--- src/rtl/serial_word_feeder_if.sv ---
// serial_word_feeder_if
// Handshake and serial-stream bundle for serial_word_feeder.
//   in_valid   : producer has a word on load_data
//   in_ready   : feeder can accept a word this cycle
//   load_data  : parallel word, WIDTH bits
//   ser_out    : serial bit to the detector's din
//   ser_valid  : ser_out carries a live data (or parity) bit
//   word_done  : pulse on the last serial bit of a word
//   busy       : a word is being shifted
// Modports: master = word producer / stream observer, slave = the feeder.
interface serial_word_feeder_if #(
    parameter int WIDTH = 8
);
    logic             in_valid;
    logic             in_ready;
    logic [WIDTH-1:0] load_data;
    logic             ser_out;
    logic             ser_valid;
    logic             word_done;
    logic             busy;

    modport master (
        output in_valid,
        output load_data,
        input  in_ready,
        input  ser_out,
        input  ser_valid,
        input  word_done,
        input  busy
    );

    modport slave (
        input  in_valid,
        input  load_data,
        output in_ready,
        output ser_out,
        output ser_valid,
        output word_done,
        output busy
    );
endinterface

--- src/rtl/serial_word_feeder.sv ---
// serial_word_feeder
// Parallel-to-serial stage feeding the serial sequence detector. Words are
// accepted over a valid/ready handshake and shifted out one bit per clock;
// back-to-back words stream with no idle gap.
// Ports:
//   clk : rising-edge clock
//   res : synchronous active-low reset
//   bus : serial_word_feeder_if.slave (in_valid, in_ready, load_data,
//         ser_out, ser_valid, word_done, busy)
// Parameters: WIDTH (2..32), MSB_FIRST (1 = bit WIDTH-1 first).
// Optional feature macro: SERIAL_PARITY_EN appends an even-parity bit
// after every word (WIDTH+1 clocks per word).
// All outputs are registered except in_ready.
module serial_word_feeder #(
    parameter int WIDTH     = 8,
    parameter bit MSB_FIRST = 1'b1
) (
    input logic                 clk,
    input logic                 res,
    serial_word_feeder_if.slave bus
);
    localparam int CW = $clog2(WIDTH);
    localparam logic [CW-1:0] LAST = CW'(WIDTH - 1);

`ifdef SERIAL_PARITY_EN
    typedef enum logic [1:0] {IDLE, SHIFT, PARITY} state_t;
`else
    typedef enum logic [0:0] {IDLE, SHIFT} state_t;
`endif

    state_t           state_q, state_d;
    logic [WIDTH-1:0] shift_q, shift_d;
    logic [CW-1:0]    cnt_q, cnt_d;
    logic             ser_out_q, ser_out_d;
    logic             ser_valid_q, ser_valid_d;
    logic             word_done_q, word_done_d;
    logic             busy_q, busy_d;
    logic             in_ready;
    logic             accept;
`ifdef SERIAL_PARITY_EN
    logic             par_q, par_d;
`endif

    // in_ready is the only combinational output: the feeder can take a new
    // word when idle or on the final cycle of the current word.
    always_comb begin
        in_ready = 1'b0;
        if (res) begin
            if (state_q == IDLE) begin
                in_ready = 1'b1;
            end
`ifdef SERIAL_PARITY_EN
            if (state_q == PARITY) begin
                in_ready = 1'b1;
            end
`else
            if (state_q == SHIFT && cnt_q == LAST) begin
                in_ready = 1'b1;
            end
`endif
        end
        accept = bus.in_valid && in_ready;
    end

    // Next-state logic. Outputs are computed from the next state so that the
    // registered outputs describe the bit being presented in the next cycle.
    always_comb begin
        state_d = state_q;
        shift_d = shift_q;
        cnt_d   = cnt_q;
`ifdef SERIAL_PARITY_EN
        par_d   = par_q;
`endif
        case (state_q)
            IDLE: begin
                if (accept) begin
                    state_d = SHIFT;
                    shift_d = bus.load_data;
                    cnt_d   = '0;
`ifdef SERIAL_PARITY_EN
                    par_d   = ^bus.load_data;
`endif
                end
            end
            SHIFT: begin
                if (cnt_q == LAST) begin
`ifdef SERIAL_PARITY_EN
                    state_d = PARITY;
                    cnt_d   = '0;
`else
                    if (accept) begin
                        shift_d = bus.load_data;
                        cnt_d   = '0;
                    end else begin
                        state_d = IDLE;
                        shift_d = '0;
                        cnt_d   = '0;
                    end
`endif
                end else begin
                    cnt_d = cnt_q + 1'b1;
                    if (MSB_FIRST) begin
                        shift_d = {shift_q[WIDTH-2:0], 1'b0};
                    end else begin
                        shift_d = {1'b0, shift_q[WIDTH-1:1]};
                    end
                end
            end
`ifdef SERIAL_PARITY_EN
            PARITY: begin
                if (accept) begin
                    state_d = SHIFT;
                    shift_d = bus.load_data;
                    cnt_d   = '0;
                    par_d   = ^bus.load_data;
                end else begin
                    state_d = IDLE;
                    shift_d = '0;
                end
            end
`endif
            default: begin
                state_d = IDLE;
            end
        endcase

        ser_out_d   = 1'b0;
        ser_valid_d = 1'b0;
        word_done_d = 1'b0;
        busy_d      = 1'b0;
        if (state_d == SHIFT) begin
            ser_out_d   = MSB_FIRST ? shift_d[WIDTH-1] : shift_d[0];
            ser_valid_d = 1'b1;
            busy_d      = 1'b1;
`ifndef SERIAL_PARITY_EN
            word_done_d = (cnt_d == LAST);
`endif
        end
`ifdef SERIAL_PARITY_EN
        if (state_d == PARITY) begin
            ser_out_d   = par_d;
            ser_valid_d = 1'b1;
            busy_d      = 1'b1;
            word_done_d = 1'b1;
        end
`endif
    end

    // State and output registers; reset wins over any handshake activity.
    always_ff @(posedge clk) begin
        if (!res) begin
            state_q     <= IDLE;
            shift_q     <= '0;
            cnt_q       <= '0;
            ser_out_q   <= 1'b0;
            ser_valid_q <= 1'b0;
            word_done_q <= 1'b0;
            busy_q      <= 1'b0;
`ifdef SERIAL_PARITY_EN
            par_q       <= 1'b0;
`endif
        end else begin
            state_q     <= state_d;
            shift_q     <= shift_d;
            cnt_q       <= cnt_d;
            ser_out_q   <= ser_out_d;
            ser_valid_q <= ser_valid_d;
            word_done_q <= word_done_d;
            busy_q      <= busy_d;
`ifdef SERIAL_PARITY_EN
            par_q       <= par_d;
`endif
        end
    end

    assign bus.in_ready  = in_ready;
    assign bus.ser_out   = ser_out_q;
    assign bus.ser_valid = ser_valid_q;
    assign bus.word_done = word_done_q;
    assign bus.busy      = busy_q;
endmodule
--- src/flat_wrapper.sv ---
// flat-port wrapper written by rule: the top's interface ports become plain ports
module serial_word_feeder_flat 
#(
    parameter int WIDTH     = 8,
    parameter bit MSB_FIRST = 1'b1
)
  (clk, res, bus_in_valid, bus_load_data, bus_in_ready, bus_ser_out, bus_ser_valid, bus_word_done, bus_busy);
  serial_word_feeder_if #(.WIDTH(WIDTH)) bus_i ();
  input logic clk;
  input logic res;
  input wire logic [$bits(bus_i.in_valid)-1:0] bus_in_valid;
  input wire logic [$bits(bus_i.load_data)-1:0] bus_load_data;
  output wire logic [$bits(bus_i.in_ready)-1:0] bus_in_ready;
  output wire logic [$bits(bus_i.ser_out)-1:0] bus_ser_out;
  output wire logic [$bits(bus_i.ser_valid)-1:0] bus_ser_valid;
  output wire logic [$bits(bus_i.word_done)-1:0] bus_word_done;
  output wire logic [$bits(bus_i.busy)-1:0] bus_busy;
  assign bus_i.in_valid = bus_in_valid;
  assign bus_i.load_data = bus_load_data;
  assign bus_in_ready = bus_i.in_ready;
  assign bus_ser_out = bus_i.ser_out;
  assign bus_ser_valid = bus_i.ser_valid;
  assign bus_word_done = bus_i.word_done;
  assign bus_busy = bus_i.busy;
  serial_word_feeder #(.WIDTH(WIDTH), .MSB_FIRST(MSB_FIRST)) u_core (.clk(clk), .res(res), .bus(bus_i));
endmodule
--- config.mk ---
export PLATFORM = asap7
export DESIGN_NAME = serial_word_feeder_flat
export DESIGN_NICKNAME = d
export VERILOG_FILES = /design/src/rtl/serial_word_feeder_if.sv /design/src/rtl/serial_word_feeder.sv /design/src/flat_wrapper.sv
export SDC_FILE = /design/constraint.sdc
export NUM_CORES = 1
export LEC_CHECK = 0
export BUFFER_PORTS_ARGS = -buffer_cell BUFx2_ASAP7_75t_R
export CELL_PAD_IN_SITES_DETAIL_PLACEMENT = 0
export CELL_PAD_IN_SITES_GLOBAL_PLACEMENT = 1
export CORE_MARGIN = 1.2
export CORE_UTILIZATION = 45
export CORNER = WC
export CTS_BUF_LIST = BUFx2_ASAP7_75t_R
export CTS_CLUSTER_DIAMETER = 20
export DETAILED_ROUTE_END_ITERATION = 10
export GPL_ROUTABILITY_DRIVEN = 1
export PLACE_DENSITY_LB_ADDON = 0.1
export SKIP_CTS_REPAIR_TIMING = 1
export SLEW_MARGIN = 10
export SYNTH_ARGS = -nofsm -noshare
export SYNTH_HDL_FRONTEND = slang
export SYNTH_SLANG_ARGS = --single-unit
--- constraint.sdc ---
# times in ps, capacitances in fF
create_clock -name clk -period 620 [get_ports clk]
set_input_delay 124 -clock clk [delete_from_list [all_inputs] [get_ports clk]]
set_output_delay 124 -clock clk [all_outputs]
set_load 0.5 [all_outputs]
--- asap7_excerpts/config.mk ---
# Excerpt of asap7/config.mk
# A value set with ?= is a default, which the design's own settings replace.
export DONT_USE_CELLS          = *x1p*_ASAP7* *xp*_ASAP7*
export DONT_USE_CELLS          += SDF* ICG*
export MIN_ROUTING_LAYER       ?= M2
export MIN_CLK_ROUTING_LAYER   ?= M4
export MAX_ROUTING_LAYER       ?= M7
--- asap7_excerpts/tech.lef ---
# Excerpt of asap7/lef/asap7_tech_1x_201209.lef
LAYER M2
  TYPE ROUTING ;
  DIRECTION HORIZONTAL ;
  WIDTH 0.018 ;
  PITCH 0.045 0.036 ;
END M2
LAYER M3
  TYPE ROUTING ;
  DIRECTION VERTICAL ;
  PITCH 0.036 ;
  WIDTH 0.018 ;
END M3
LAYER M4
  TYPE ROUTING ;
  DIRECTION HORIZONTAL ;
  PITCH 0.048 ;
  WIDTH 0.024 ;
END M4
LAYER M5
  TYPE ROUTING ;
  DIRECTION VERTICAL ;
  PITCH 0.048 ;
  WIDTH 0.024 ;
END M5
LAYER M6
  TYPE ROUTING ;
  DIRECTION HORIZONTAL ;
  PITCH 0.064 ;
  WIDTH 0.032 ;
END M6
LAYER M7
  TYPE ROUTING ;
  DIRECTION VERTICAL ;
  PITCH 0.064 ;
  WIDTH 0.032 ;
  TYPE ROUTING ;
  DIRECTION VERTICAL ;
END M7
# Excerpt of asap7/lef/asap7sc7p5t_28_R_1x_220121a.lef
SITE asap7sc7p5t
  CLASS CORE ;
  SIZE 0.054 BY 0.270 ;
END asap7sc7p5t
--- asap7_excerpts/setRC.tcl ---
# Excerpt of asap7/setRC.tcl
# kohm/um and fF/um, for estimates until the routed wires are extracted.
set_layer_rc -layer M2 -resistance 4.62311E-02 -capacitance 1.84542E-01
set_layer_rc -layer M3 -resistance 3.63251E-02 -capacitance 1.53955E-01
set_layer_rc -layer M4 -resistance 2.03083E-02 -capacitance 1.89434E-01
set_layer_rc -layer M5 -resistance 1.93005E-02 -capacitance 1.71593E-01
set_layer_rc -layer M6 -resistance 1.18619E-02 -capacitance 1.76146E-01
set_layer_rc -layer M7 -resistance 1.25311E-02 -capacitance 1.47030E-01
set_wire_rc -signal -resistance 3.23151E-02 -capacitance 1.73323E-01
set_wire_rc -clock -resistance 5.13971E-02 -capacitance 1.44549E-01
--- asap7_excerpts/cells.lib ---
/* Parts of the Liberty data used for synthesis and timing (excerpt, values as in the source). It
   holds, for a selection of cell families, the type with the most instances after synthesis of run
   1. Some cells of the worst setup path after layout of run 1 are included. Some of that path's
   arcs have their delay table, with only the index points near the path's slews and loads. All
   files have the units and conditions of the first. Everything else is left out. */
/* asap7/lib/NLDM/asap7sc7p5t_INVBUF_RVT_SS_nldm_220122.lib.gz */
library (asap7sc7p5t_INVBUF_RVT_SS_nldm_211120) {
  delay_model : table_lookup;
  capacitive_load_unit (1,ff);
  leakage_power_unit : "1pW";
  time_unit : "1ps";
  voltage_unit : "1V";
  nom_temperature : 100;
  nom_voltage : 0.63;
  operating_conditions (PVT_0P63V_100C) {
    process : 1;
    temperature : 100;
    voltage : 0.63;
  }
  lu_table_template (delay_template_7x7_x1) {
    variable_1 : input_net_transition;
    variable_2 : total_output_net_capacitance;
  }
  cell (BUFx2_ASAP7_75t_R) {
    area : 0.0729;
    pin (Y) {
      direction : output;
      function : "A";
      timing () {
        related_pin : "A";
        timing_sense : positive_unate;
        timing_type : combinational;
        cell_fall (delay_template_7x7_x1) {
          index_1 ("5, 10, 20");
          index_2 ("1.44, 2.88, 5.76");
          values ( \
            "27.6902, 32.3373, 40.2369", \
            "29.3422, 33.9744, 41.8852", \
            "32.9584, 37.607, 45.5072" \
          );
        }
      }
    }
    pin (A) {
      direction : input;
      capacitance : 0.5065;
      rise_capacitance : 0.5065;
      fall_capacitance : 0.506375;
    }
  }
  cell (INVx1_ASAP7_75t_R) {
    area : 0.04374;
    leakage_power () {
      value : 707.158;
    }
    pin (Y) {
      direction : output;
      function : "!A";
    }
    pin (A) {
      direction : input;
      capacitance : 0.578766;
      rise_capacitance : 0.578766;
      fall_capacitance : 0.578112;
    }
  }
}
/* asap7/lib/NLDM/asap7sc7p5t_OA_RVT_SS_nldm_211120.lib.gz */
library (asap7sc7p5t_OA_RVT_SS_nldm_211120) {
  cell (OA33x2_ASAP7_75t_R) {
    area : 0.1458;
    leakage_power () {
      value : 2348.95;
    }
    pin (Y) {
      direction : output;
      function : "(A1 * B1) + (A1 * B2) + (A1 * B3) + (A2 * B1) + (A2 * B2) + (A2 * B3) + (A3 * B1) + (A3 * B2) + (A3 * B3)";
    }
    pin (A1) {
      direction : input;
      capacitance : 0.47547;
      rise_capacitance : 0.475469;
      fall_capacitance : 0.47547;
    }
    pin (A2) {
      direction : input;
      capacitance : 0.447283;
      rise_capacitance : 0.447283;
      fall_capacitance : 0.445937;
    }
    pin (A3) {
      direction : input;
      capacitance : 0.509;
      rise_capacitance : 0.509;
      fall_capacitance : 0.501864;
    }
    pin (B1) {
      direction : input;
      capacitance : 0.507334;
      rise_capacitance : 0.502964;
      fall_capacitance : 0.507334;
    }
    pin (B2) {
      direction : input;
      capacitance : 0.487607;
      rise_capacitance : 0.484076;
      fall_capacitance : 0.487607;
    }
    pin (B3) {
      direction : input;
      capacitance : 0.543279;
      rise_capacitance : 0.543279;
      fall_capacitance : 0.542943;
    }
  }
}
/* asap7/lib/NLDM/asap7sc7p5t_SEQ_RVT_SS_nldm_220123.lib */
library (asap7sc7p5t_SEQ_RVT_SS_nldm_220123) {
  lu_table_template (delay_template_7x7) {
    variable_1 : input_net_transition;
    variable_2 : total_output_net_capacitance;
  }
  cell (DFFHQNx1_ASAP7_75t_R) {
    area : 0.2916;
    leakage_power () {
      value : 3148.24;
    }
    pin (QN) {
      direction : output;
      function : "IQN";
      timing () {
        related_pin : "CLK";
        timing_sense : non_unate;
        timing_type : rising_edge;
        cell_rise (delay_template_7x7) {
          index_1 ("10, 20, 40");
          index_2 ("5.76, 11.52, 23.04");
          values ( \
            "111.962, 149.964, 223.905", \
            "115.641, 153.635, 227.579", \
            "122.435, 160.434, 234.392" \
          );
        }
      }
    }
    pin (CLK) {
      direction : input;
      capacitance : 0.446638;
      rise_capacitance : 0.446567;
      fall_capacitance : 0.446638;
    }
    pin (D) {
      direction : input;
      capacitance : 0.524726;
      rise_capacitance : 0.524726;
      fall_capacitance : 0.518657;
    }
    ff (IQN,IQNN) {
      clocked_on : "CLK";
      next_state : "!D";
    }
  }
}
/* asap7/lib/NLDM/asap7sc7p5t_SIMPLE_RVT_SS_nldm_211120.lib.gz */
library (asap7sc7p5t_SIMPLE_RVT_SS_nldm_211120) {
  lu_table_template (delay_template_7x7_x1) {
    variable_1 : input_net_transition;
    variable_2 : total_output_net_capacitance;
  }
  cell (AND2x2_ASAP7_75t_R) {
    area : 0.08748;
    pin (Y) {
      direction : output;
      function : "(A * B)";
      timing () {
        related_pin : "B";
        timing_sense : positive_unate;
        timing_type : combinational;
        cell_fall (delay_template_7x7_x1) {
          index_1 ("20, 40, 80");
          index_2 ("1.44, 2.88");
          values ( \
            "33.7086, 38.4094", \
            "40.9098, 45.5245", \
            "52.0512, 57.0897" \
          );
        }
      }
    }
    pin (A) {
      direction : input;
      capacitance : 0.447496;
      rise_capacitance : 0.447496;
      fall_capacitance : 0.437154;
    }
    pin (B) {
      direction : input;
      capacitance : 0.490388;
      rise_capacitance : 0.489888;
      fall_capacitance : 0.490388;
    }
  }
  cell (NAND2x2_ASAP7_75t_R) {
    area : 0.1458;
    leakage_power () {
      value : 2039.79;
    }
    pin (Y) {
      direction : output;
      function : "(!A) + (!B)";
    }
    pin (A) {
      direction : input;
      capacitance : 1.79122;
      rise_capacitance : 1.79122;
      fall_capacitance : 1.73033;
    }
    pin (B) {
      direction : input;
      capacitance : 1.91095;
      rise_capacitance : 1.91095;
      fall_capacitance : 1.90864;
    }
  }
  cell (NOR3x2_ASAP7_75t_R) {
    area : 0.2916;
    pin (Y) {
      direction : output;
      function : "(!A * !B * !C)";
      timing () {
        related_pin : "A";
        timing_sense : negative_unate;
        timing_type : combinational;
        cell_fall (delay_template_7x7_x1) {
          index_1 ("80, 160");
          index_2 ("1.44, 2.88, 5.76");
          values ( \
            "31.1757, 38.1196, 48.9429", \
            "43.26, 52.4069, 67.512" \
          );
        }
      }
    }
    pin (A) {
      direction : input;
      capacitance : 2.50344;
      rise_capacitance : 2.50344;
      fall_capacitance : 2.49566;
    }
    pin (B) {
      direction : input;
      capacitance : 2.43679;
      rise_capacitance : 2.37101;
      fall_capacitance : 2.43679;
    }
    pin (C) {
      direction : input;
      capacitance : 2.24021;
      rise_capacitance : 2.15452;
      fall_capacitance : 2.24021;
    }
  }
  cell (OR2x4_ASAP7_75t_R) {
    area : 0.11664;
    pin (Y) {
      direction : output;
      function : "(A) + (B)";
      timing () {
        related_pin : "B";
        timing_sense : positive_unate;
        timing_type : combinational;
        cell_fall (delay_template_7x7_x1) {
          index_1 ("40, 80");
          index_2 ("2.88, 5.76");
          values ( \
            "59.5258, 65.7632", \
            "71.9738, 78.1753" \
          );
        }
      }
    }
    pin (A) {
      direction : input;
      capacitance : 0.47096;
      rise_capacitance : 0.46315;
      fall_capacitance : 0.47096;
    }
    pin (B) {
      direction : input;
      capacitance : 0.486329;
      rise_capacitance : 0.486329;
      fall_capacitance : 0.485646;
    }
  }
  cell (OR3x1_ASAP7_75t_R) {
    area : 0.08748;
    leakage_power () {
      value : 1201.74;
    }
    pin (Y) {
      direction : output;
      function : "(A) + (B) + (C)";
    }
    pin (A) {
      direction : input;
      capacitance : 0.549179;
      rise_capacitance : 0.549179;
      fall_capacitance : 0.548439;
    }
    pin (B) {
      direction : input;
      capacitance : 0.510903;
      rise_capacitance : 0.504309;
      fall_capacitance : 0.510903;
    }
    pin (C) {
      direction : input;
      capacitance : 0.511424;
      rise_capacitance : 0.50249;
      fall_capacitance : 0.511424;
    }
  }
}
Word-level counts from Yosys, hierarchy flattened

Cells that the tools add are included.

Register bits after elaboration: 15
Bits of input ports: 11
Output and inout port bits: 5
Word-level logic and storage cells: 29

Add/sub/neg operators: 1
Eq/ne operators: 3
Mux-type cells: 14
Bitwise operators: 1
Reduce and logical (&&, ||, !) cells: 3

Operators with widths:

| cell                                          | count |
|---|---|
| 2-to-1 mux 8 bit                              | 3 |
| one-hot mux 8 bit (2 select lines)            | 1 |
| == test 3 bit, second input constant          | 2 |
| 2-to-1 mux 1 bit                              | 6 |
| 2-to-1 mux 3 bit                              | 2 |
| one-hot mux 3 bit (2 select lines)            | 1 |
| adder 3 x 1 -> 3 bit, second input constant   | 1 |
| logical AND 1 bit                             | 2 |
| != test 2 x 1 -> 1 bit, second input constant | 1 |
| one-hot mux 1 bit (2 select lines)            | 1 |
| AND reduction 2 bit                           | 1 |
| NOT 1 bit                                     | 1 |

Logic depth before layout (Yosys ltp)

Gate-level depths: netlist of run 1.

Depth in word-level cells: 9
Depth in mapped cells: 6
Gate-level depth less buffers: 4

Worst setup path after synthesis of run 1

Ideal clock, no wire load.

Kind: register to output
Start: register u_core.cnt_q[1]
End: output bus_in_ready
Arrival: 242.4 ps
Required time: 496.0 ps
Setup slack: 253.6 ps
Cell stages (with the launch flop): 4
Buffers on the path: 0
Cell sequence: DFFHQNx1 > NOR3x2 > OR2x4 > AND2x2

Cells in the longest elaborated chain, start to end: 4

RTL lines:

| what                   | RTL line                  | source |
|---|---|---|
| from (decl)            | serial_word_feeder.sv:33  | `logic [CW-1:0] cnt_q, cnt_d;` |
| from (signal assigned) | serial_word_feeder.sv:165 | `cnt_q <= cnt_d;` |
| == test 3 bit          | serial_word_feeder.sv:57  | `if (state_q == SHIFT && cnt_q == LAST) begin` |
| logical AND 1 bit      | serial_word_feeder.sv:57  |  |
| 2-to-1 mux 1 bit       | serial_word_feeder.sv:57  |  |
| 2-to-1 mux 1 bit       | serial_word_feeder.sv:48  | `if (res) begin` |
| to (decl)              | flat_wrapper.sv:13        | `output wire logic [$bits(bus_i.in_ready)-1:0] bus_in_ready;` |

Every way passes these cells.

Final worst setup path of run 1

Start: register u_core.cnt_q[0]
End: output bus_in_ready

Same word-level chain as after synthesis.

Cells and area after synthesis of run 1, for the excerpt's cell types

Cells by type:

| library cell                  | count | total area (µm²) |
|---|---|---|
| DFFHQNx1                      | 13    | 3.791 |
| INVx1                         | 12    | 0.525 |
| OR3x1                         | 7     | 0.612 |
| NAND2x2                       | 6     | 0.875 |
| OA33x2                        | 6     | 0.875 |
| AND2x2                        | 2     | 0.175 |
| BUFx2                         | 2     | 0.146 |
| NOR3x2                        | 1     | 0.292 |
| OR2x4                         | 1     | 0.117 |
| types not in the excerpt (16) | 25    | 2.654 |
| total                         | 75    | 10.060 |

Slew, load and delay along the final worst setup path of run 1

Extracted parasitics: loads include the wires, and delays are computed at the effective capacitance, not at the whole load.

Kind: register to output
Clock arrival at the launching flip-flop: 60.5 ps

Arc by arc:

| library cell | arc     | edge in and out | input wire delay (ps) | input transition (ps) | fanout | load (fF) | cell delay (ps) |
|---|---|---|---|---|---|---|---|
| DFFHQNx1     | CLK->QN | rise->rise      | 0.0                   | 37.6                  | 7      | 7.00      | 129.5 |
| NOR3x2       | A->Y    | rise->fall      | 0.7                   | 117.6                 | 4      | 3.99      | 49.7 |
| OR2x4        | B->Y    | fall->fall      | 0.3                   | 49.8                  | 7      | 4.11      | 65.1 |
| AND2x2       | B->Y    | fall->fall      | 0.5                   | 29.5                  | 1      | 0.57      | 34.3 |
| BUFx2        | A->Y    | fall->fall      | 0.0                   | 11.4                  | 1      | 0.78      | 27.7 |

Arrival: 368.4 ps
Required time: 496.0 ps
Setup slack: 127.6 ps

==> results_dict.tcl, run 1 <==
set metrics [dict create \
    m4_track_utilization_from_global_routing 0.0149 \
    rsz0062_at_grt "false" \
    fin_nets 100 \
    grt.total_usage 0.0410 \
    max_clock_freq_mhz 2030 \
    worst_r2r_startpoint "u_core.cnt_q[0]" \
    antenna-diode-count 0 \
    synth_top_cells_by_area "DFFHQNx1_ASAP7_75t_R (38%), NAND2x2_ASAP7_75t_R (8.7%), OA33x2_ASAP7_75t_R (8.7%)" \
    final-max-slew-violation-count 0 \
    global_route_m3_usage 0.0712 \
    report.final.setup_viol 0 \
    tritoncts_num_sinks 13 \
    fraction_of_layout_instances_using_a_drive_strength_above_1 0.489 \
    antenna_left 0 \
    internal_power_uw 29.2 \
    compound_gate_fraction_of_synth_area 0.203 \
    synth-warning-count 1 \
    ff2ff_path_depth 4 \
    power.static_leakage_nw 130 \
    initialDrtViolationCount 16 \
    fin_crit_ps 492 \
    place_hpwl_um 118 \
    p_seq_frac 0.547 \
    routed-via-count 655 \
    post_synthesis_share_of_cell_area_spent_on_full_adders_half_adders_and_majority_gates 0 \
    power.share.clock 0.285 \
    synth.avg_cell_area_um2 0.134 \
    post-route-cell-area_um2 11.8 \
    cts_made_buffers 3 \
    worst-endpoint-required_ps 496 \
    postPlaceCellArea_um2 11.5 \
    die_area_um2 50.8 \
    path_max_fanout 7 \
    fin_crit_sh 0.794 \
    max_cap_violations 0 \
    grt_pass1_wl_um 273 \
    worst_ep_arrival_time_ps 368 \
    netlist.area_leader.share 0.377 \
    ys_types 25 \
    net_sw_frac 0.263 \
    timing_worst_setup_path_type "flop to primary output" \
    ys_seq_area_frac 0.377 \
    finClkSkew_ps 4.20 \
    ys_seq_elements 13 \
    core_area_um2 20.1 \
    synth_simple_gate_area_share 0.297 \
    critical_path.startpoint "u_core.cnt_q[0]" \
    die-width_um 7.13 \
    fill_cells 123 \
    globalRoutem2Util 0.0995 \
    route.detailed.vias_per_inst 5.46 \
    dr.pass1.iters 4 \
    route.final.wire_length_um 155 \
    die_h_um 7.13 \
    hold_path_class "flop to flop" \
    numPortBuffers 15 \
    initial_utilization 0.501 \
    post-place-cells 116 \
    power_per_cell_area_nw_per_um2 3390 \
    total_power_uw 39.9 \
    syn_inst 75 \
    multi_input_comb_area_um2 5.03 \
    drt_drc_violations_left 0 \
    finalSetupTns_ps 0 \
    gpl.final_weighted_congestion 0.471 \
    synth_xor_xnor_area_share 0 \
    root_buffer "BUFx2_ASAP7_75t_R" \
    largest_family_of_logic_cells_by_synthesized_area "simple AND/OR/NAND/NOR gates" \
    post_drt_wl_per_cell_um 1.29 \
    outcome "finished, final reports clean" \
    power_frac_comb 0.168 \
    cts_htree_levels 1 \
    hold_viol_final 0 \
    reg2reg_slack_ps 278 \
    synthesis.nets 86 \
    clk-insertion-delay-late_ps 61 \
    synth_area_leader_cell "DFFHQNx1_ASAP7_75t_R" \
    pin_count 16 \
    worst_vdd_ir_mv 1.06 \
    post_synth_instance_area_um2 10.1 \
    register_area_um2 3.79 \
    worst_slew_pin_slew_ps 163 \
    cts_max_path_buffers 2 \
    rows 16 \
    critical_path.startpoint_type "flop" \
    cts_tree "built" \
    global_route.peak_usage_layer "M2" \
    syn_to_final_growth_pct 17.0 \
    gr-total-overflow 0 \
    power.net_switching_uw 10.5 \
    first_global_vias 684 \
    hold_ws_ps 93.6 \
    clk_pin_slew_ps 38 \
    end_kind "primary output" \
    timing.max_slew.rel_slack 0.491 \
    layout_cells_excl_fill 120 \
    cp-endpoint "bus_in_ready" \
    grt_max_degree 16 \
    critical_path.reg2reg.endpoint "u_core.shift_q[4]" \
]
==> flip-flops by register name, indices dropped and copies added (netlist names) <==
signal	count
u_core.bus.ser_out	1
u_core.shift_q	7
u_core.bus.word_done	1
u_core.bus.busy	1
u_core.cnt_q	3
==> logic make-up after synthesis <==
group | Yosys count
AOI/OAI and AO/OA | 17
DFF | 13
and+or+nand+nor | 26
buffers and inverters | 19
==> cell usage in the layout (no fill, tap or decap) <==
| cell type | count |
|---|---|
| AND2x2_ASAP7_75t_R | 2 |
| AND5x1_ASAP7_75t_R | 1 |
| AO21x1_ASAP7_75t_R | 3 |
| AO32x1_ASAP7_75t_R | 1 |
| AOI21x1_ASAP7_75t_R | 2 |
| BUFx2_ASAP7_75t_R | 19 |
| DFFHQNx1_ASAP7_75t_R | 13 |
| INVx1_ASAP7_75t_R | 12 |
| INVx5_ASAP7_75t_R | 1 |
| NAND2x1_ASAP7_75t_R | 2 |
| NAND2x2_ASAP7_75t_R | 6 |
| NOR2x1_ASAP7_75t_R | 2 |
| NOR2x2_ASAP7_75t_R | 1 |
| NOR3x2_ASAP7_75t_R | 1 |
| OA211x2_ASAP7_75t_R | 1 |
| OA21x2_ASAP7_75t_R | 2 |
| OA33x2_ASAP7_75t_R | 6 |
| OAI21x1_ASAP7_75t_R | 2 |
| OR2x2_ASAP7_75t_R | 1 |
| OR2x4_ASAP7_75t_R | 1 |
| OR3x1_ASAP7_75t_R | 7 |
| OR3x2_ASAP7_75t_R | 1 |
| OR4x2_ASAP7_75t_R | 1 |
==> cell usage after synthesis, drive strengths merged <==
library cell,instances
OA21,2
OR4,1
AO32,1
DFFHQN,13
AND5,1
OR3,8
BUF,6
NAND2,8
OAI21,2
NOR2,3
OA33,6
OR2,2
INV,13
AOI21,2
OA211,1
NOR3,1
AND2,2
AO21,3
==> worst max-delay path: stages, from the launching register on <==
cell and delay (ps):
DFFHQNx1_ASAP7_75t_R 130, NOR3x2_ASAP7_75t_R 50, OR2x4_ASAP7_75t_R 65, AND2x2_ASAP7_75t_R 34, BUFx2_ASAP7_75t_R 28
==> how the worst min path moves through the flow <==
stage	startpoint	to	slack, ps	cells past startpoint
6_report	u_core.shift_q[2]	u_core.shift_q[3]	94	2
5_1_grt	u_core.shift_q[2]	u_core.shift_q[3]	96	2
4_1_cts	u_core.shift_q[2]	u_core.shift_q[3]	93	2
3_5_place_dp	u_core.shift_q[4]	u_core.shift_q[5]	95	2
3_3_place_gp	u_core.shift_q[4]	u_core.shift_q[5]	95	2
2_1_floorplan	u_core.shift_q[2]	u_core.shift_q[3]	93	2
==> routing by layer <==
layer  wire length, um  vias to the layer above
M7                   0                        -
M6                   0                        0
M5                   4                        0
M4                  14                        9
M3                  69                       39
M2                  66                      325
M1                   -                      282
==> power by group through the flow <==
stage                     Sequential [mW]  Clock, mW  Combinational, mW
after CTS                          0.0218     0.0114            0.00676
final                              0.0218     0.0114            0.00670
after global placement             0.0226          0            0.00674
after detailed placement           0.0226          0            0.00673
after floorplan                    0.0223          0            0.00605
after global routing               0.0219     0.0120            0.00711
==> through the flow <==
step	worst slack, ps	util
after floorplan	254	-
after global placement	205	0.572
after detailed placement	202	0.572
after CTS	128	0.586
after global routing	114	0.586
final	128	0.586
==> area by class of cell <==
class	count	area share
Clock buffer	4	0.0248
Inverter	13	0.0533
Multi-Input combinational cell	43	0.428
Sequential cell	13	0.322
Tap cell	32	0.0793
Timing Repair Buffer	15	0.0929
No activity file was read; power rests on OpenSTA's default activity.
==> run 2: changes to the inputs <==
Settings changed: CORE_UTILIZATION 45 to 44.
Clock period 620 ps to 504 ps, I/O delays scaled along.
==> run 2 against run 1 <==
Compared with the run above:
- clock power grew 21%
- critical path type unchanged
- core utilization decreased by 3.8 points
- routed wire length grew 8.4%
==> results_dict.tcl, run 2 (synthesis results as in run 1) <==
set metrics [dict create \
    numPortBuffers 15 \
    cts_max_path_buffers 2 \
    dr.pass1.iters 4 \
    worst_vdd_ir_mv 1.45 \
    post-route-cell-area_um2 11.8 \
    route.final.wire_length_um 168 \
    reg2reg_slack_ps 164 \
    critical_path.startpoint_type "flop" \
    final-max-slew-violation-count 0 \
    power.static_leakage_nw 130 \
    hold_ws_ps 79.2 \
    drt_drc_violations_left 0 \
    wl_m4_um 18 \
    die-width_um 7.18 \
    fin_ws_ps 37.1 \
    power_per_cell_area_nw_per_um2 4140 \
    rsz0062_at_grt "false" \
    m3_wirelength_um 71 \
    fraction_of_layout_instances_using_a_drive_strength_above_1 0.489 \
    timing.hold.worst.start "res" \
    core_area_um2 21.6 \
    max_cap_violations 0 \
    finClkSkew_ps 4.21 \
    antenna_left 0 \
    initial_utilization 0.467 \
    fin_nets 100 \
    clk-insertion-delay-late_ps 60 \
    cts_htree_levels 1 \
    worstHoldPathCells 2 \
    clk_pin_slew_ps 36 \
    total_power_uw 48.9 \
    timing.max_slew.rel_slack 0.466 \
    worst_slew_pin_slew_ps 171 \
    outcome "finished, final reports clean" \
    mostFrequentLayoutCells "BUFx2_ASAP7_75t_R (19), DFFHQNx1_ASAP7_75t_R (13), INVx1_ASAP7_75t_R (12), OR3x1_ASAP7_75t_R (7)" \
    post-place-cells 118 \
    antenna-diode-count 0 \
    pin_count 16 \
    ff2ff_path_depth 4 \
    initialDrtViolationCount 23 \
    cts_tree "built" \
    tritoncts_num_sinks 13 \
    gr-total-overflow 0 \
    die_h_um 7.18 \
    largestRegisters "u_core.shift_q x7, u_core.cnt_q x3" \
    grt_max_degree 16 \
    register_area_um2 3.79 \
    grt.total_usage 0.0442 \
    grt_pass1_wl_um 281 \
    report.final.setup_viol 0 \
    whs_endpoint "u_core.bus.busy" \
    max_flop_register "u_core.shift_q" \
    post_drt_wl_per_cell_um 1.38 \
    cts_made_buffers 3 \
    layout_commonest_cell "BUFx2_ASAP7_75t_R" \
    syn_to_final_growth_pct 17.5 \
    timing_worst_setup_path_type "flop to primary output" \
    worst_r2r_startpoint "u_core.cnt_q[0]" \
    final_util 0.548 \
    largest_register_ff_count 7 \
    rows 17 \
    multi_input_comb_area_um2 5.03 \
    hold_path_class "input pin to flop" \
    routedLengthm2_um 70 \
    routed-via-count 675 \
    place_hpwl_um 125 \
    layout_cells_excl_fill 122 \
    root_buffer "BUFx2_ASAP7_75t_R" \
    fin_crit_sh 0.926 \
    path_max_fanout 7 \
    first_global_vias 636 \
    postPlaceCellArea_um2 11.5 \
    gpl.final_weighted_congestion 0.458 \
    finalSetupTns_ps 0 \
    end_kind "primary output" \
    die_area_um2 51.6 \
    placement.setup.worst_slack_ps 108 \
    critical_path.reg2reg.endpoint "u_core.shift_q[1]" \
    hold_viol_final 0 \
    max_clock_freq_mhz 2140 \
    fin_crit_ps 467 \
    worst_ep_arrival_time_ps 366 \
    route.detailed.vias_per_inst 5.53 \
    fill_cells 125 \
    worst-endpoint-required_ps 403 \
]
[run 2: cell counts in the layout (fill, tap and decap cells not counted)]
Identical to the previous run, type by type.
[run 2: routing by layer]
layer  vias to the layer above  share of wire  track usage
M3                          41           0.42       0.0738
M2                         339           0.42        0.100
M1                         282              -            -
M7                           -              0            0
M6                           0              0            0
M4                          13           0.11       0.0221
M5                           0          0.048       0.0227
[run 2: where the power goes]
group          internal, mW  switching, mW  total [mW]
Combinational       0.00422        0.00400     0.00831
Sequential           0.0255        0.00130      0.0268
Clock               0.00626        0.00749      0.0138
Total                0.0360         0.0128      0.0489
[run 2: final cells by class]
cell class | instances | share of cell area
inverter | 13 | 0.0530
timing repair buffer | 15 | 0.0925
sequential | 13 | 0.321
clock buffer | 4 | 0.0247
tap | 34 | 0.0838
multi-input combinational | 43 | 0.425
[run 2: how the worst max path moves through the flow]
stage                         endpoint  cells after the start             from  slack, ps
after floorplan           bus_in_ready                      3  u_core.cnt_q[1]        161
after global placement    bus_in_ready                      4  u_core.cnt_q[0]        112
after CTS                 bus_in_ready                      4  u_core.cnt_q[0]         34
after detailed placement  bus_in_ready                      4  u_core.cnt_q[0]        108
after global routing      bus_in_ready                      4  u_core.cnt_q[0]         21
final                     bus_in_ready                      4  u_core.cnt_q[0]         37
[run 2: critical path: stages, from the launching register on]
cell and delay (ps):
DFFHQNx1_ASAP7_75t_R 128, NOR3x2_ASAP7_75t_R 49, OR2x4_ASAP7_75t_R 66, AND2x2_ASAP7_75t_R 35, BUFx2_ASAP7_75t_R 27
==> run 3: changes to the inputs <==
Settings changed: BUFFER_PORTS_ARGS -buffer_cell BUFx2_ASAP7_75t_R to -buffer_cell BUFx4_ASAP7_75t_R, PLACE_DENSITY_LB_ADDON 0.1 to 0.12.
==> run 3 against run 2 <==
Compared with the run above:
- sequential cell count is the same
- sequential share of layout area decreased by 1.1 points
- final area rose by 3.7%
- core utilization is 2.0 points higher
- die area is the same
- fmax fell by 2.1%
- cell count did not move
- combinational power increased by 10%
- total power increased by 1.9%
==> results_dict.tcl, run 3 (synthesis results as in run 1) <==
set metrics [dict create \
    outcome "finished, final reports clean" \
    rows 17 \
    critical_path.startpoint_type "flop" \
    worst-endpoint-required_ps 403 \
    routed-via-count 662 \
    worstHoldPathCells 2 \
    max_flop_register "u_core.shift_q" \
    fill_cells 128 \
    worst_vdd_ir_mv 1.24 \
    reg2reg_slack_ps 166 \
    place_hpwl_um 118 \
    report.final.setup_viol 0 \
    worst_ep_arrival_time_ps 376 \
    numPortBuffers 15 \
    rsz0062_at_grt "false" \
    wl_m4_um 16 \
    finalSetupTns_ps 0 \
    hold_path_class "input pin to flop" \
    whs_endpoint "u_core.bus.busy" \
    antenna_left 0 \
    die_h_um 7.18 \
    post_drt_wl_per_cell_um 1.25 \
    mostFrequentLayoutCells "BUFx4_ASAP7_75t_R (15), DFFHQNx1_ASAP7_75t_R (13), INVx1_ASAP7_75t_R (12), OR3x1_ASAP7_75t_R (7)" \
    max_clock_freq_mhz 2100 \
    pin_count 16 \
    fin_nets 100 \
    largestRegisters "u_core.shift_q x7, u_core.cnt_q x3" \
    power_per_cell_area_nw_per_um2 4060 \
    clk-insertion-delay-late_ps 61 \
    fraction_of_layout_instances_using_a_drive_strength_above_1 0.489 \
    register_area_um2 3.79 \
    tritoncts_num_sinks 13 \
    die-width_um 7.18 \
    final-max-slew-violation-count 0 \
    grt_max_degree 16 \
    cts_tree "built" \
    cts_max_path_buffers 2 \
    syn_to_final_growth_pct 21.9 \
    initialDrtViolationCount 21 \
    route.final.wire_length_um 153 \
    routedLengthm2_um 63 \
    m3_wirelength_um 66 \
    timing_worst_setup_path_type "flop to primary output" \
    timing.hold.worst.start "res" \
    drt_drc_violations_left 0 \
    cts_htree_levels 1 \
    worst_r2r_startpoint "u_core.cnt_q[0]" \
    die_area_um2 51.6 \
    gpl.final_weighted_congestion 0.457 \
    initial_utilization 0.467 \
    power.static_leakage_nw 143 \
    fin_crit_ps 477 \
    ff2ff_path_depth 4 \
    layout_commonest_cell "BUFx4_ASAP7_75t_R" \
    path_max_fanout 7 \
    worst_slew_pin_slew_ps 163 \
    multi_input_comb_area_um2 5.03 \
    timing.max_slew.rel_slack 0.491 \
    root_buffer "BUFx2_ASAP7_75t_R" \
    clk_pin_slew_ps 35 \
    grt.total_usage 0.0404 \
    core_area_um2 21.6 \
    finClkSkew_ps 4.37 \
    hold_viol_final 0 \
    first_global_vias 620 \
    dr.pass1.iters 3 \
    fin_crit_sh 0.946 \
    antenna-diode-count 0 \
    hold_ws_ps 82.4 \
    grt_pass1_wl_um 257 \
    max_cap_violations 0 \
    end_kind "primary output" \
    critical_path.reg2reg.endpoint "u_core.shift_q[2]" \
    route.detailed.vias_per_inst 5.43 \
    cts_made_buffers 3 \
    gr-total-overflow 0 \
    largest_register_ff_count 7 \
]
==> run 3: power breakdown <==
part	switching [mW]	total, mW	internal [mW]
clock	0.00758	0.0138	0.00626
sequential	0.00129	0.0268	0.0255
combinational	0.00393	0.00916	0.00512
==> run 3: how the worst max path moves through the flow <==
| stage | from | to |
|---|---|---|
| after CTS | u_core.cnt_q[0] | bus_in_ready |
| after floorplan | u_core.cnt_q[1] | bus_in_ready |
| after global routing | u_core.cnt_q[0] | bus_in_ready |
| after global placement | u_core.cnt_q[0] | bus_in_ready |
| after detailed placement | u_core.cnt_q[0] | bus_in_ready |
| final | u_core.cnt_q[0] | bus_in_ready |
==> run 3: metal layers <==
layer,GRT usage,part of all wire,vias to the layer above
M7,0,0,-
M2,0.0863,0.41,336
M3,0.0707,0.43,32
M5,0.0219,0.039,0
M4,0.0213,0.10,12
M1,-,-,282
M6,0,0,0
==> run 3: metrics by stage <==
| stage | setup WS [ps] | util | power [mW] | cells | instance area (um2) |
|---|---|---|---|---|---|
| 2_1_floorplan | 161 | - | 0.0348 | 75 | 10.1 |
| 3_3_place_gp | 103 | 0.555 | 0.0370 | 118 | 12.0 |
| 3_5_place_dp | 98.6 | 0.555 | 0.0370 | 118 | 12.0 |
| 4_1_cts | 25.1 | 0.569 | 0.0503 | 122 | 12.3 |
| 5_1_grt | 9.14 | 0.569 | 0.0514 | 122 | 12.3 |
| 6_report | 27.1 | 0.569 | 0.0498 | 122 | 12.3 |
==> run 3: cell type report <==
| class | instances | area share |
|---|---|---|
| multi-input cells | 43 | 0.410 |
| clock buffers | 4 | 0.0238 |
| inverters | 13 | 0.0511 |
| flip-flops and latches | 13 | 0.309 |
| repair buffers | 15 | 0.125 |
| well taps | 34 | 0.0809 |
==> run 3: worst max-delay path, stage by stage, from the launching register on <==
cell and delay [ps]:
DFFHQNx1_ASAP7_75t_R 128, NOR3x2_ASAP7_75t_R 48, OR2x4_ASAP7_75t_R 65, AND2x2_ASAP7_75t_R 35, BUFx4_ASAP7_75t_R 38
